File: src/rtl/float_pkg.sv
// Shared types and width helpers for the float adder front end.
// Width helpers are functions so parameterised modules can derive W/MW from their own parameters.
package float_pkg;

    localparam int FP_EXP_W = 8;
    localparam int FP_MAN_W = 23;

    typedef enum logic [2:0] {
        FP_ZERO,
        FP_NORMAL,
        FP_SUBNORMAL,
        FP_INF,
        FP_NAN
    } fp_class_t;

    typedef struct packed {
        logic                sign;
        logic [FP_EXP_W-1:0] exp;
        logic [FP_MAN_W:0]   mant;
    } unpacked_fp_t;

    function automatic int fp_width(input int ew, input int mw);
        return ew + mw + 1;
    endfunction

    function automatic int mant_width(input int mw);
        return mw + 4;
    endfunction

    // Canonical quiet NaN: positive, exponent all ones, only the fraction MSB set.
    function automatic logic [127:0] qnan_bits(input int ew, input int mw);
        logic [127:0] v;
        v = '0;
        for (int i = 0; i < ew; i++) begin
            v[mw+i] = 1'b1;
        end
        v[mw-1] = 1'b1;
        return v;
    endfunction

endpackage

File: src/rtl/float_shift_sticky.sv
// Combinational right shifter that folds every bit shifted out into the result LSB (sticky).
module float_shift_sticky #(
    parameter int DATA_W  = 27,
    parameter int SHIFT_W = 8
) (
    input  logic [DATA_W-1:0]  data_i,
    input  logic [SHIFT_W-1:0] shift_i,
    output logic [DATA_W-1:0]  data_o
);

    logic [DATA_W-1:0] shifted;
    logic [DATA_W-1:0] lost_mask;

    always_comb begin
        shifted   = data_i >> shift_i;
        lost_mask = ~({DATA_W{1'b1}} << shift_i);
        if (32'(shift_i) >= DATA_W) begin
            data_o = {{(DATA_W-1){1'b0}}, |data_i};
        end else begin
            data_o = {shifted[DATA_W-1:1], shifted[0] | (|(data_i & lost_mask))};
        end
    end

endmodule

File: src/rtl/float_align_stage.sv
// Two-stage operand alignment front end for the float adder (classify/swap, then shift with sticky).
// Define FLOAT_ALIGN_DENORM_EN to keep subnormals; otherwise they are flushed to signed zero.
module float_align_stage
    import float_pkg::*;
#(
    parameter int EXPONENT_WIDTH = 8,
    parameter int MANTISSA_WIDTH = 23,
    localparam int W  = fp_width(EXPONENT_WIDTH, MANTISSA_WIDTH),
    localparam int MW = mant_width(MANTISSA_WIDTH)
) (
    input  logic                      clk,
    input  logic                      reset,
    input  logic                      in_valid,
    output logic                      in_ready,
    input  logic [W-1:0]              A,
    input  logic [W-1:0]              B,
    output logic                      out_valid,
    input  logic                      out_ready,
    output logic                      out_big_sign,
    output logic                      out_eff_sub,
    output logic [EXPONENT_WIDTH-1:0] out_exponent,
    output logic [MW-1:0]             out_big_mant,
    output logic [MW-1:0]             out_small_mant,
    output logic                      out_special,
    output logic [W-1:0]              out_special_value
);

    localparam int E = EXPONENT_WIDTH;
    localparam int M = MANTISSA_WIDTH;
    localparam logic [W-1:0] QNAN = W'(qnan_bits(E, M));

    function automatic fp_class_t classify(input logic [E-1:0] e, input logic [M-1:0] f);
        if (&e)        return (|f) ? FP_NAN : FP_INF;
        if (e == '0)   return (|f) ? FP_SUBNORMAL : FP_ZERO;
        return FP_NORMAL;
    endfunction

    // {effective exponent, hidden, fraction}: doubles as the magnitude compare key.
    function automatic logic [E+M:0] eff_key(input fp_class_t c, input logic [E-1:0] e,
                                             input logic [M-1:0] f);
        case (c)
            FP_ZERO:      return '0;
`ifdef FLOAT_ALIGN_DENORM_EN
            FP_SUBNORMAL: return {E'(1), 1'b0, f};
`else
            FP_SUBNORMAL: return '0;
`endif
            default:      return {e, 1'b1, f};
        endcase
    endfunction

    fp_class_t      cls_a, cls_b;
    logic [E+M:0]   key_a, key_b, key_big, key_small;
    logic           a_is_big;
    logic           s2_ready, s1_advance;
    logic           s1_valid_d, s2_valid_d;

    logic           s1_big_sign_d, s1_eff_sub_d, s1_special_d;
    logic [E-1:0]   s1_exp_d, s1_diff_d;
    logic [M:0]     s1_big_mant_d, s1_small_mant_d;
    logic [W-1:0]   s1_special_value_d;

    logic           s1_valid_q, s1_big_sign_q, s1_eff_sub_q, s1_special_q;
    logic [E-1:0]   s1_exp_q, s1_diff_q;
    logic [M:0]     s1_big_mant_q, s1_small_mant_q;
    logic [W-1:0]   s1_special_value_q;

    logic           s2_valid_q, s2_big_sign_q, s2_eff_sub_q, s2_special_q;
    logic [E-1:0]   s2_exp_q;
    logic [MW-1:0]  s2_big_mant_q, s2_small_mant_q, small_shifted;
    logic [W-1:0]   s2_special_value_q;

    always_comb begin
        cls_a     = classify(A[W-2:M], A[M-1:0]);
        cls_b     = classify(B[W-2:M], B[M-1:0]);
        key_a     = eff_key(cls_a, A[W-2:M], A[M-1:0]);
        key_b     = eff_key(cls_b, B[W-2:M], B[M-1:0]);
        a_is_big  = !(key_b > key_a);
        key_big   = a_is_big ? key_a : key_b;
        key_small = a_is_big ? key_b : key_a;

        s1_big_sign_d   = a_is_big ? A[W-1] : B[W-1];
        s1_eff_sub_d    = A[W-1] ^ B[W-1];
        s1_exp_d        = key_big[E+M:M+1];
        s1_big_mant_d   = key_big[M:0];
        s1_small_mant_d = key_small[M:0];
        s1_diff_d       = key_big[E+M:M+1] - key_small[E+M:M+1];

        s1_special_d       = 1'b1;
        s1_special_value_d = QNAN;
        if (cls_a == FP_NAN || cls_b == FP_NAN) begin
            s1_special_value_d = QNAN;
        end else if (cls_a == FP_INF && cls_b == FP_INF) begin
            s1_special_value_d = (A[W-1] != B[W-1]) ? QNAN : A;
        end else if (cls_a == FP_INF) begin
            s1_special_value_d = A;
        end else if (cls_b == FP_INF) begin
            s1_special_value_d = B;
        end else begin
            s1_special_d       = 1'b0;
            s1_special_value_d = '0;
        end
    end

    assign s2_ready   = !s2_valid_q || out_ready;
    assign s1_advance = !s1_valid_q || s2_ready;
    assign in_ready   = !reset && s1_advance;
    assign s1_valid_d = s1_advance ? in_valid : s1_valid_q;
    assign s2_valid_d = s2_ready ? s1_valid_q : s2_valid_q;

    always_ff @(posedge clk or posedge reset) begin
        if (reset) begin
            s1_valid_q         <= 1'b0;
            s1_big_sign_q      <= 1'b0;
            s1_eff_sub_q       <= 1'b0;
            s1_special_q       <= 1'b0;
            s1_exp_q           <= '0;
            s1_diff_q          <= '0;
            s1_big_mant_q      <= '0;
            s1_small_mant_q    <= '0;
            s1_special_value_q <= '0;
        end else begin
            s1_valid_q <= s1_valid_d;
            if (s1_advance && in_valid) begin
                s1_big_sign_q      <= s1_big_sign_d;
                s1_eff_sub_q       <= s1_eff_sub_d;
                s1_special_q       <= s1_special_d;
                s1_exp_q           <= s1_exp_d;
                s1_diff_q          <= s1_diff_d;
                s1_big_mant_q      <= s1_big_mant_d;
                s1_small_mant_q    <= s1_small_mant_d;
                s1_special_value_q <= s1_special_value_d;
            end
        end
    end

    float_shift_sticky #(
        .DATA_W  (MW),
        .SHIFT_W (E)
    ) u_shift (
        .data_i  ({s1_small_mant_q, 3'b000}),
        .shift_i (s1_diff_q),
        .data_o  (small_shifted)
    );

    always_ff @(posedge clk or posedge reset) begin
        if (reset) begin
            s2_valid_q         <= 1'b0;
            s2_big_sign_q      <= 1'b0;
            s2_eff_sub_q       <= 1'b0;
            s2_special_q       <= 1'b0;
            s2_exp_q           <= '0;
            s2_big_mant_q      <= '0;
            s2_small_mant_q    <= '0;
            s2_special_value_q <= '0;
        end else begin
            s2_valid_q <= s2_valid_d;
            if (s2_ready && s1_valid_q) begin
                s2_big_sign_q      <= s1_big_sign_q;
                s2_eff_sub_q       <= s1_eff_sub_q;
                s2_special_q       <= s1_special_q;
                s2_exp_q           <= s1_exp_q;
                s2_big_mant_q      <= {s1_big_mant_q, 3'b000};
                s2_small_mant_q    <= small_shifted;
                s2_special_value_q <= s1_special_value_q;
            end
        end
    end

    assign out_valid         = s2_valid_q;
    assign out_big_sign      = s2_big_sign_q;
    assign out_eff_sub       = s2_eff_sub_q;
    assign out_exponent      = s2_exp_q;
    assign out_big_mant      = s2_big_mant_q;
    assign out_small_mant    = s2_small_mant_q;
    assign out_special       = s2_special_q;
    assign out_special_value = s2_special_value_q;

endmodule

File: config.mk
export PLATFORM = asap7
export DESIGN_NAME = float_align_stage
export DESIGN_NICKNAME = d
export VERILOG_FILES = /design/src/rtl/float_pkg.sv /design/src/rtl/float_shift_sticky.sv /design/src/rtl/float_align_stage.sv
export SDC_FILE = /design/constraint.sdc
export NUM_CORES = 1
export LEC_CHECK = 0
export ABC_AREA = 1
export ABC_CLOCK_PERIOD_IN_PS = 1200
export BUFFER_PORTS_ARGS = -buffer_cell BUFx3_ASAP7_75t_R
export CORE_ASPECT_RATIO = 0.75
export CORE_MARGIN = 2.5
export CORE_UTILIZATION = 35
export CORNER = TC
export DETAILED_ROUTE_END_ITERATION = 6
export SLEW_MARGIN = 20
export SYNTH_ARGS = -nofsm -noshare
export SYNTH_HDL_FRONTEND = slang
export SYNTH_SLANG_ARGS = --single-unit
File: constraint.sdc
# times in ps, capacitances in fF
create_clock -name clk -period 1200 [get_ports clk]
set_input_delay 60 -clock clk [delete_from_list [all_inputs] [get_ports clk]]
set_output_delay 60 -clock clk [all_outputs]
set_load 1 [all_outputs]
==> impl_metrics.yaml, run 1 <==
run_status:
  outcome: "finished, final reports clean"
setup_path:
  required_ps: 1249
  crit_type: "in2reg"
  arrival_ps: 656
  end_kind: "flip-flop"
  worstPathMaxFanout: 49
  cp-start-kind: "input pin"
place:
  dpl-instance-area_um2: 173
  gp_congestion: 0.605
  numPortBuffers: 141
  post-dp-hpwl_um: 3420
  place_inst: 1664
sta:
  relSlewSlack_pct: 27.8
  period_minus_slack_ps: 606
  hold_viol_final: 0
  clock_skew_ps: 9.62
  finalCritPeriodShare_pct: 50.5
  finalSetupViolCount: 0
  rsz0062_at_grt: "no"
  slew_violations: 0
  timing.fmax_mhz: 1650
  setup_tns_ps: 0
  worstMarginPinSlew_ps: 231
floorplan:
  start_util_pct: 35.5
  ios: 167
  die-area_um2: 686
  die_w_um: 29.4
  core_area_um2: 441
  die_y_um: 23.3
  row_count: 67
global_routing:
  grt-ovfl-total: 0
  grt_pass1_wl_um: 6500
  track_usage_pct: 7.57
  grt_max_degree: 103
  grt_pass1_vias: 10912
synth:
  ys_seq_area_share_pct: 32.7
  synthArstFlopShare_pct: 100
  syn-cell-area_um2: 157
  synth-seq-cells: 135
  yosysWarnings: 1
  synth_area_leaders: "DFFASRHQNx1, AO21x1, NOR2x1"
  synth_area_leader_cell: "DFFASRHQNx1"
  synth_cells: 1322
  yosysMostFrequentCell: "AO21x1"
  synth_area_per_cell_um2: 0.118
  synthFlopType: "DFFASRHQNx1"
  synthTopCellsByCount: "AO21x1, INVx1, NOR2x1, DFFASRHQNx1, OAI21x1"
  synth_cell_types: 42
  synth_top_area_share_pct: 32.7
finish:
  instances_no_fill: 1700
  antennaDiodeCount: 0
  final_util_pct: 41.1
  nets: 1621
  fillers: 2272
  stdcell_area_um2: 181
  drive_above_1_share_pct: 20.2
  syn2layout_area_growth_pct: 15.7
cts:
  htreeDepth: 4
  ctsResizeCount: 0
  cts_sinks: 135
  cts-buffers-inserted: 17
  clkTransAtPathRegs_ps: 13
  cts-root-buf: "BUFx8"
  cts.path.max_buffers: 2
  cts_tree: "built"
  clk_latency_ps: 84
drt:
  m2_length_um: 1800
  drt_first_pass_iters: 4
  drtIter0Drc: 380
  drt-total-wl_um: 4370
  m3_length_um: 1920
  routedWlPerCell_um: 2.57
  dr_wl_m4_um: 461
  vias: 12622
  post_drt_via_cell_ratio: 7.42
  drc: 0
  ant_nets: 0
power_and_ir_drop:
  p_leak_nw: 123
  worst_ir_drop_vdd_uv: 1230
  power_uw: 597
  power-per-cell-area_nw_per_um2: 3300
job:
  drv_cap: 0
hold_path:
  hold_path.class: "in2reg"
==> through the flow <==
step | hold WS [ps] | setup slack [ps]
after CTS | 0.400 | 605
after floorplan | 56.4 | 695
after global placement | 58.6 | 533
final | 5.49 | 594
after detailed placement | 58.8 | 526
after global routing | 2.28 | 573
==> cell type report <==
type	count	area [um2]	share of cell area, %
Inverter	210	9.42	5.20
Clock buffer	22	6.07	3.35
Timing Repair Buffer	153	13.4	7.42
Sequential cell	135	51.2	28.2
Tie cell	160	7.00	3.86
Multi-Input combinational cell	876	88.4	48.8
Tap cell	134	3.91	2.16
Clock inverter	10	1.82	1.01
==> final timing paths <==
| check | startpoint | endpoint | slack, ps | cells past startpoint |
|---|---|---|---|---|
| worst max-delay path | B[30] | s1_diff_q[5] | 594 | 20 |
| min in group asynchronous | reset | out_valid | 9 | 3 |
| max in group asynchronous | reset | s1_small_mant_q[4] | 1050 | 4 |
| worst min-delay path | B[31] | s1_big_sign_q | 5 | 3 |
| worst max register to register | s1_diff_q[0] | out_small_mant[1] | 618 | 11 |
| worst min register to register | s1_valid_q | out_valid | 55 | 1 |
==> routing by layer <==
metal / GRT usage (%) / vias up
M1: - / 4636
M2: 18.8 / 6984
M3: 13.6 / 843
M4: 2.55 / 157
M5: 1.96 / 2
M6: 0 / 0
M7: 0 / -
==> placed cells by master, fill, tap and decap left out, types with 16 or more instances in the layout <==
master / n
AO21x1: 241
INVx1: 198
BUFx3: 147
NOR2x1: 143
DFFASRHQNx1: 135
TIEHIx1: 135
OAI21x1: 102
NAND2x1: 97
AOI21x1: 52
AND2x2: 46
OA21x2: 28
TIELOx1: 25
AND3x1: 22
AO32x1: 20
NOR2x2: 16
BUFx16f: 16
==> where the power goes <==
group / switching, mW / leakage (nW) / total, mW / internal [mW]
clock: 0.0688 / 10.7 / 0.180 / 0.111
sequential: 0.0254 / 22.8 / 0.170 / 0.145
combinational: 0.137 / 89.1 / 0.247 / 0.110
==> repair_timing <==
item / 4_1_cts / 5_1_grt
setup buffers: 0 / 0
hold buffers: 4 / 0
hold endpoints to repair: 36 / 0
==> critical path: stages <==
cell	delay, ps
BUFx3	19
NOR2x1	19
NAND2x2	39
NOR2x2	67
NOR2x1	40
NOR2x1	23
AOI21x1	23
INVx2	15
NOR3x2	17
INVx2	12
NOR2x2	19
INVx2	10
OAI21x1	50
NAND2x2	86
NAND2x1	47
NAND2x1	17
AOI21x1	22
NAND3x1	16
XOR2x1	27
OAI21x1	14
==> kinds of logic after synthesis <==
logic type               synth area share [%]
AO/OA/AOI/OAI                            31.6
XOR/XNOR                                 1.45
adder cells (fa/ha/maj)                 0.168
buffers and inverters                    10.8
flip-flops                               32.7
other                                  0.0559
AND/OR/NAND/NOR                          23.2
==> state kept, by name, summed over array words and instances, names as in the netlist <==
signal / flops
out_valid: 1
out_eff_sub: 1
s1_special_value_q: 3
s1_exp_q: 8
out_big_mant: 24
s1_big_mant_q: 24
s1_big_sign_q: 1
s1_diff_q: 8
s1_small_mant_q: 24
out_exponent: 8
s1_eff_sub_q: 1
s1_valid_q: 1
out_small_mant: 27
out_big_sign: 1
out_special: 1
out_special_value: 2
Note: power is estimated with default switching activity, not from simulation.
==> run 2: changes to the inputs <==
- ABC_CLOCK_PERIOD_IN_PS: 1200 -> 590
- clock period: 1200 -> 590 ps (I/O delays scaled with it)
==> impl_metrics.yaml, run 2 (synthesis results as in run 1) <==
run_status:
  outcome: "finished, final reports clean"
floorplan:
  die_y_um: 23.3
  die_w_um: 29.4
  row_count: 67
  die-area_um2: 686
  core_area_um2: 441
  start_util_pct: 35.5
  ios: 167
drt:
  drc: 0
  drt-total-wl_um: 4410
  post_drt_via_cell_ratio: 7.28
  m2_length_um: 1820
  drt_first_pass_iters: 4
  m3_length_um: 1940
  dr_wl_m4_um: 466
  routedWlPerCell_um: 2.50
  ant_nets: 0
  vias: 12827
  drtIter0Drc: 307
sta:
  clock_skew_ps: 8.69
  finalCritPeriodShare_pct: 89.1
  relSlewSlack_pct: 34.7
  setup_tns_ps: 0
  timing.fmax_mhz: 1900
  hold_viol_final: 0
  finalSetupViolCount: 0
  rsz0062_at_grt: "no"
  slew_violations: 0
  worstMarginPinSlew_ps: 209
  period_minus_slack_ps: 526
finish:
  largest_register_ffs: 27
  nets: 1684
  stdcell_area_um2: 185
  final_common_cell: "AO21x1"
  antennaDiodeCount: 0
  drive_above_1_share_pct: 23.2
  fillers: 2340
  instances_no_fill: 1761
  syn2layout_area_growth_pct: 18.4
  layout_common_cells: "AO21x1, INVx1, BUFx3, NOR2x1"
global_routing:
  gr-usage-m4_pct: 2.61
  grt_pass1_vias: 11207
  top_usage_layer: "M2"
  grt_pass1_wl_um: 6500
  grt_use_m3_pct: 13.8
  grt-ovfl-total: 0
  track_usage_pct: 7.59
  m2_usage_pct: 18.8
  grt_max_degree: 91
setup_path:
  required_ps: 639
  r2r_cells: 14
  path_cells: "BUFx2 > BUFx3 > NOR2x2 > NAND2x2 > NOR2x2 > NOR2x1 > INVx1 > NAND2x1 > NAND2x1 > NOR3x1 > NAND2x1 > NOR2x2 > NAND3x2 > INVx3 > NOR2x2 > BUFx6f > AO21x1 > AO21x1 > OAI21x1"
  r2r_end: "out_small_mant[0]"
  critPathMaxStageDelay_ps: 52
  slowest_stage: "NAND2x2"
  worst_path_most_repeated_cell: "NOR2x2"
  end_kind: "flip-flop"
  cp-start-kind: "input pin"
  worstSetupPathDepth: 19
  worstPathMaxFanout: 62
  crit_family: "simple AND/OR/NAND/NOR gates"
  cp-endpoint: "s1_small_mant_q[22]"
  crit_type: "in2reg"
  arrival_ps: 575
  timing.rr.start: "s1_diff_q[7]"
  crit_start: "A[23]"
  r2r_slack_ps: 139
  path_buf_inv: 5
place:
  dpl-instance-area_um2: 174
  numPortBuffers: 141
  post-dp-hpwl_um: 3480
  gp_congestion: 0.602
  place_inst: 1676
cts:
  ctsResizeCount: 0
  clkTransAtPathRegs_ps: 12
  clk_latency_ps: 83
  cts.path.max_buffers: 2
  htreeDepth: 4
  cts-root-buf: "BUFx8"
  cts_sinks: 135
  cts-buffers-inserted: 17
  cts_tree: "built"
hold_path:
  hold_path.class: "in2reg"
  min_from: "B[3]"
power_and_ir_drop:
  power-per-cell-area_nw_per_um2: 6530
  worst_ir_drop_vdd_uv: 2670
  p_leak_nw: 128
job:
  drv_cap: 0
[run 2: cell type report]
type / count / area, um2 / area share, %
multi-input cells: 876 / 88.4 / 47.6
repair buffers: 216 / 18.9 / 10.2
clock inverters: 6 / 0.510 / 0.275
inverters: 210 / 9.42 / 5.08
tie cells: 160 / 7.00 / 3.77
flip-flops and latches: 135 / 51.2 / 27.6
clock buffers: 24 / 6.18 / 3.33
well taps: 134 / 3.91 / 2.11
[run 2: metrics by stage]
stage | hold slack [ps] | worst slack, ps | utilization, % | power (mW)
2_1_floorplan | 26.3 | 116 | - | 0.744
3_5_place_dp | 43.4 | 36.4 | 39.5 | 0.857
6_report | 3.78 | 64.2 | 42.1 | 1.21
3_3_place_gp | 43.2 | 41.4 | 39.5 | 0.855
5_1_grt | 1.70 | 59.9 | 42.1 | 1.26
4_1_cts | 1.53 | 94.3 | 41.9 | 1.21
[run 2: worst min path at each step]
stage / to / slack (ps) / cells after the start
3_3_place_gp: out_valid / 43 / 2
5_1_grt: s1_big_mant_q[3] / 2 / 5
2_1_floorplan: out_valid / 26 / 1
6_report: s1_big_mant_q[3] / 4 / 5
3_5_place_dp: out_valid / 43 / 2
4_1_cts: s1_exp_q[0] / 2 / 4
[run 2: per-layer routing]
layer / share of wire, % / vias to the layer above
M6: 0 / 0
M4: 11 / 167
M7: 0 / -
M1: - / 4760
M2: 41 / 7041
M5: 4.1 / 0
M3: 44 / 859
[run 2: power breakdown]
group	internal [mW]	total [mW]	switching, mW
logic	0.232	0.520	0.288
clock network	0.222	0.349	0.127
registers	0.295	0.341	0.0461
total	0.749	1.21	0.461
[run 2: repair_timing]
action                                 4_1_cts  5_1_grt
endpoints found under the hold margin       64       18
setup buffers                                0        0
hold buffers                                51        2
[run 2: worst register-to-register path: cells and delay by family, from the launching register on]
| kind | cells | stage delay (ps) |
|---|---|---|
| AO/OA/AOI/OAI | 5 | 110 |
| buffers and inverters | 2 | 70 |
| flip-flops | 1 | 88 |
| AND/OR/NAND/NOR | 7 | 169 |
==> run 3: changes to the inputs <==
- ABC_AREA: 1 -> unset
==> impl_metrics.yaml, run 3 <==
synth:
  yosysMostFrequentCell: "INVx1"
  synthTopCellsByCount: "INVx1, DFFASRHQNx1, NAND2x1, OA21x2, BUFx2"
  synth_area_leaders: "DFFASRHQNx1, OA21x2, NAND2x1"
  synth_cells: 1209
  synth_area_per_cell_um2: 0.125
  synthFlopType: "DFFASRHQNx1"
  synth_top_area_share_pct: 34.0
  synth-seq-cells: 135
  ys_seq_area_share_pct: 34.0
  syn-cell-area_um2: 151
  synthArstFlopShare_pct: 100
  synth_cell_types: 43
  yosysWarnings: 1
  synth_area_leader_cell: "DFFASRHQNx1"
sta:
  rsz0062_at_grt: "no"
  timing.fmax_mhz: 1960
  worstMarginPinSlew_ps: 207
  slew_violations: 0
  relSlewSlack_pct: 35.4
  finalSetupViolCount: 0
  finalCritPeriodShare_pct: 86.3
  hold_viol_final: 0
  period_minus_slack_ps: 509
  setup_tns_ps: 0
  clock_skew_ps: 13.1
global_routing:
  grt_pass1_vias: 10915
  track_usage_pct: 7.53
  grt_max_degree: 112
  grt_pass1_wl_um: 6330
  grt-ovfl-total: 0
power_and_ir_drop:
  worst_ir_drop_vdd_uv: 2100
  p_leak_nw: 136
  power-per-cell-area_nw_per_um2: 6600
setup_path:
  crit_type: "in2reg"
  path_cells: "BUFx2 > BUFx3 > OR4x1 > BUFx3 > OA21x2 > AO32x1 > OR4x1 > AOI21x1 > OR4x1 > OA211x2 > BUFx6f > BUFx6f > NAND2x1 > OA211x2 > BUFx2 > AOI21x1"
  end_kind: "flip-flop"
  arrival_ps: 562
  worst_path_most_repeated_cell: "OR4x1"
  critPathMaxStageDelay_ps: 50
  slowest_stage: "OR4x1"
  r2r_cells: 10
  cp-start-kind: "input pin"
  worstPathMaxFanout: 38
  required_ps: 643
cts:
  cts_tree: "built"
  ctsResizeCount: 0
  cts_hold_buffers: 49
  cts.path.max_buffers: 2
  htreeDepth: 4
  cts-root-buf: "BUFx8"
  cts_sinks: 135
  clkTransAtPathRegs_ps: 13
  cts_setup_buffers: 0
  clk_latency_ps: 87
  cts-buffers-inserted: 17
hold_path:
  hold_path_depth: 3
  hold_path.class: "in2reg"
finish:
  layout_common_cells: "BUFx3, INVx1, NAND2x1, DFFASRHQNx1, TIEHIx1"
  stdcell_area_um2: 180
  antennaDiodeCount: 0
  drive_above_1_share_pct: 39.2
  syn2layout_area_growth_pct: 19.5
  final_util_pct: 43.0
  largest_register_ffs: 27
  final_common_cell: "BUFx3"
  nets: 1558
place:
  post-dp-hpwl_um: 3290
  dpl-instance-area_um2: 167
  numPortBuffers: 141
  gp_congestion: 0.598
floorplan:
  die-area_um2: 665
  die_y_um: 23.0
  core_area_um2: 419
  die_w_um: 29.0
  row_count: 65
  start_util_pct: 36.0
  ios: 167
drt:
  routedWlPerCell_um: 2.58
  drt-total-wl_um: 4220
  drtIter0Drc: 324
  vias: 12468
  drt_first_pass_iters: 4
  drc: 0
  post_drt_via_cell_ratio: 7.64
  ant_nets: 0
job:
  drv_cap: 0
run_status:
  outcome: "finished, final reports clean"
run 3: cells by family (layout without fill, tap and decap cells):
logic type / after synthesis / count (layout) / synth area share [%]
AO/OA/AOI/OAI: 434 / 434 / 31.9
AND/OR/NAND/NOR: 352 / 352 / 21.3
buffers and inverters: 265 / 401 / 10.5
flip-flops: 135 / 135 / 34.0
XOR/XNOR: 18 / 18 / 1.92
adder cells (fa/ha/maj): 3 / 3 / 0.261
other: 2 / 160 / 0.0581
run 3: worst paths after layout:
path | startpoint | endpoint | slack (ps)
min reg2reg | s1_big_mant_q[0] | s1_big_mant_q[0] | 60
min in group asynchronous | reset | out_eff_sub | 12
max in group asynchronous | reset | s1_big_mant_q[8] | 447
min | A[23] | s1_diff_q[0] | 4
max reg2reg | s1_diff_q[0] | out_small_mant[0] | 157
max | B[24] | s1_big_mant_q[11] | 81
run 3: critical path, delay by kind of cell:
family | cells | cell delay [ps]
simple gates | 4 | 132
buf+inv | 6 | 184
compound gates | 6 | 185
run 3: per-layer routing:
metal | routed length (um) | vias to the layer above | global-route usage [%]
M7 | 0 | - | 0
M1 | - | 4569 | -
M5 | 194 | 0 | 2.73
M2 | 1710 | 6861 | 18.6
M4 | 452 | 139 | 2.18
M3 | 1870 | 899 | 13.4
M6 | 0 | 0 | 0
run 3: through the flow:
step           total power [mW]  hold slack [ps]  instances  setup slack (ps)
2_1_floorplan             0.721             26.3       1367              56.1
6_report                   1.19             3.67       1633              80.9
5_1_grt                    1.23            0.421       1633              76.4
3_3_place_gp              0.813             43.9       1549              45.2
4_1_cts                    1.19             1.63       1630              95.8
3_5_place_dp              0.815             44.2       1549              43.3
run 3: cell type report:
class | instances | area, um2
clock buffer | 18 | 5.48
clock inverter | 14 | 2.48
fill | 2145 | 239
inverter | 146 | 6.43
multi-input combinational | 807 | 83.5
sequential | 135 | 51.2
tap | 130 | 3.79
tie | 160 | 7.00
timing repair buffer | 223 | 20.1
run 3: report_power, final:
part | internal [mW] | switching [mW] | total (mW)
Clock | 0.214 | 0.154 | 0.368
Sequential | 0.302 | 0.0413 | 0.343
Combinational | 0.237 | 0.240 | 0.477
Total | 0.753 | 0.435 | 1.19
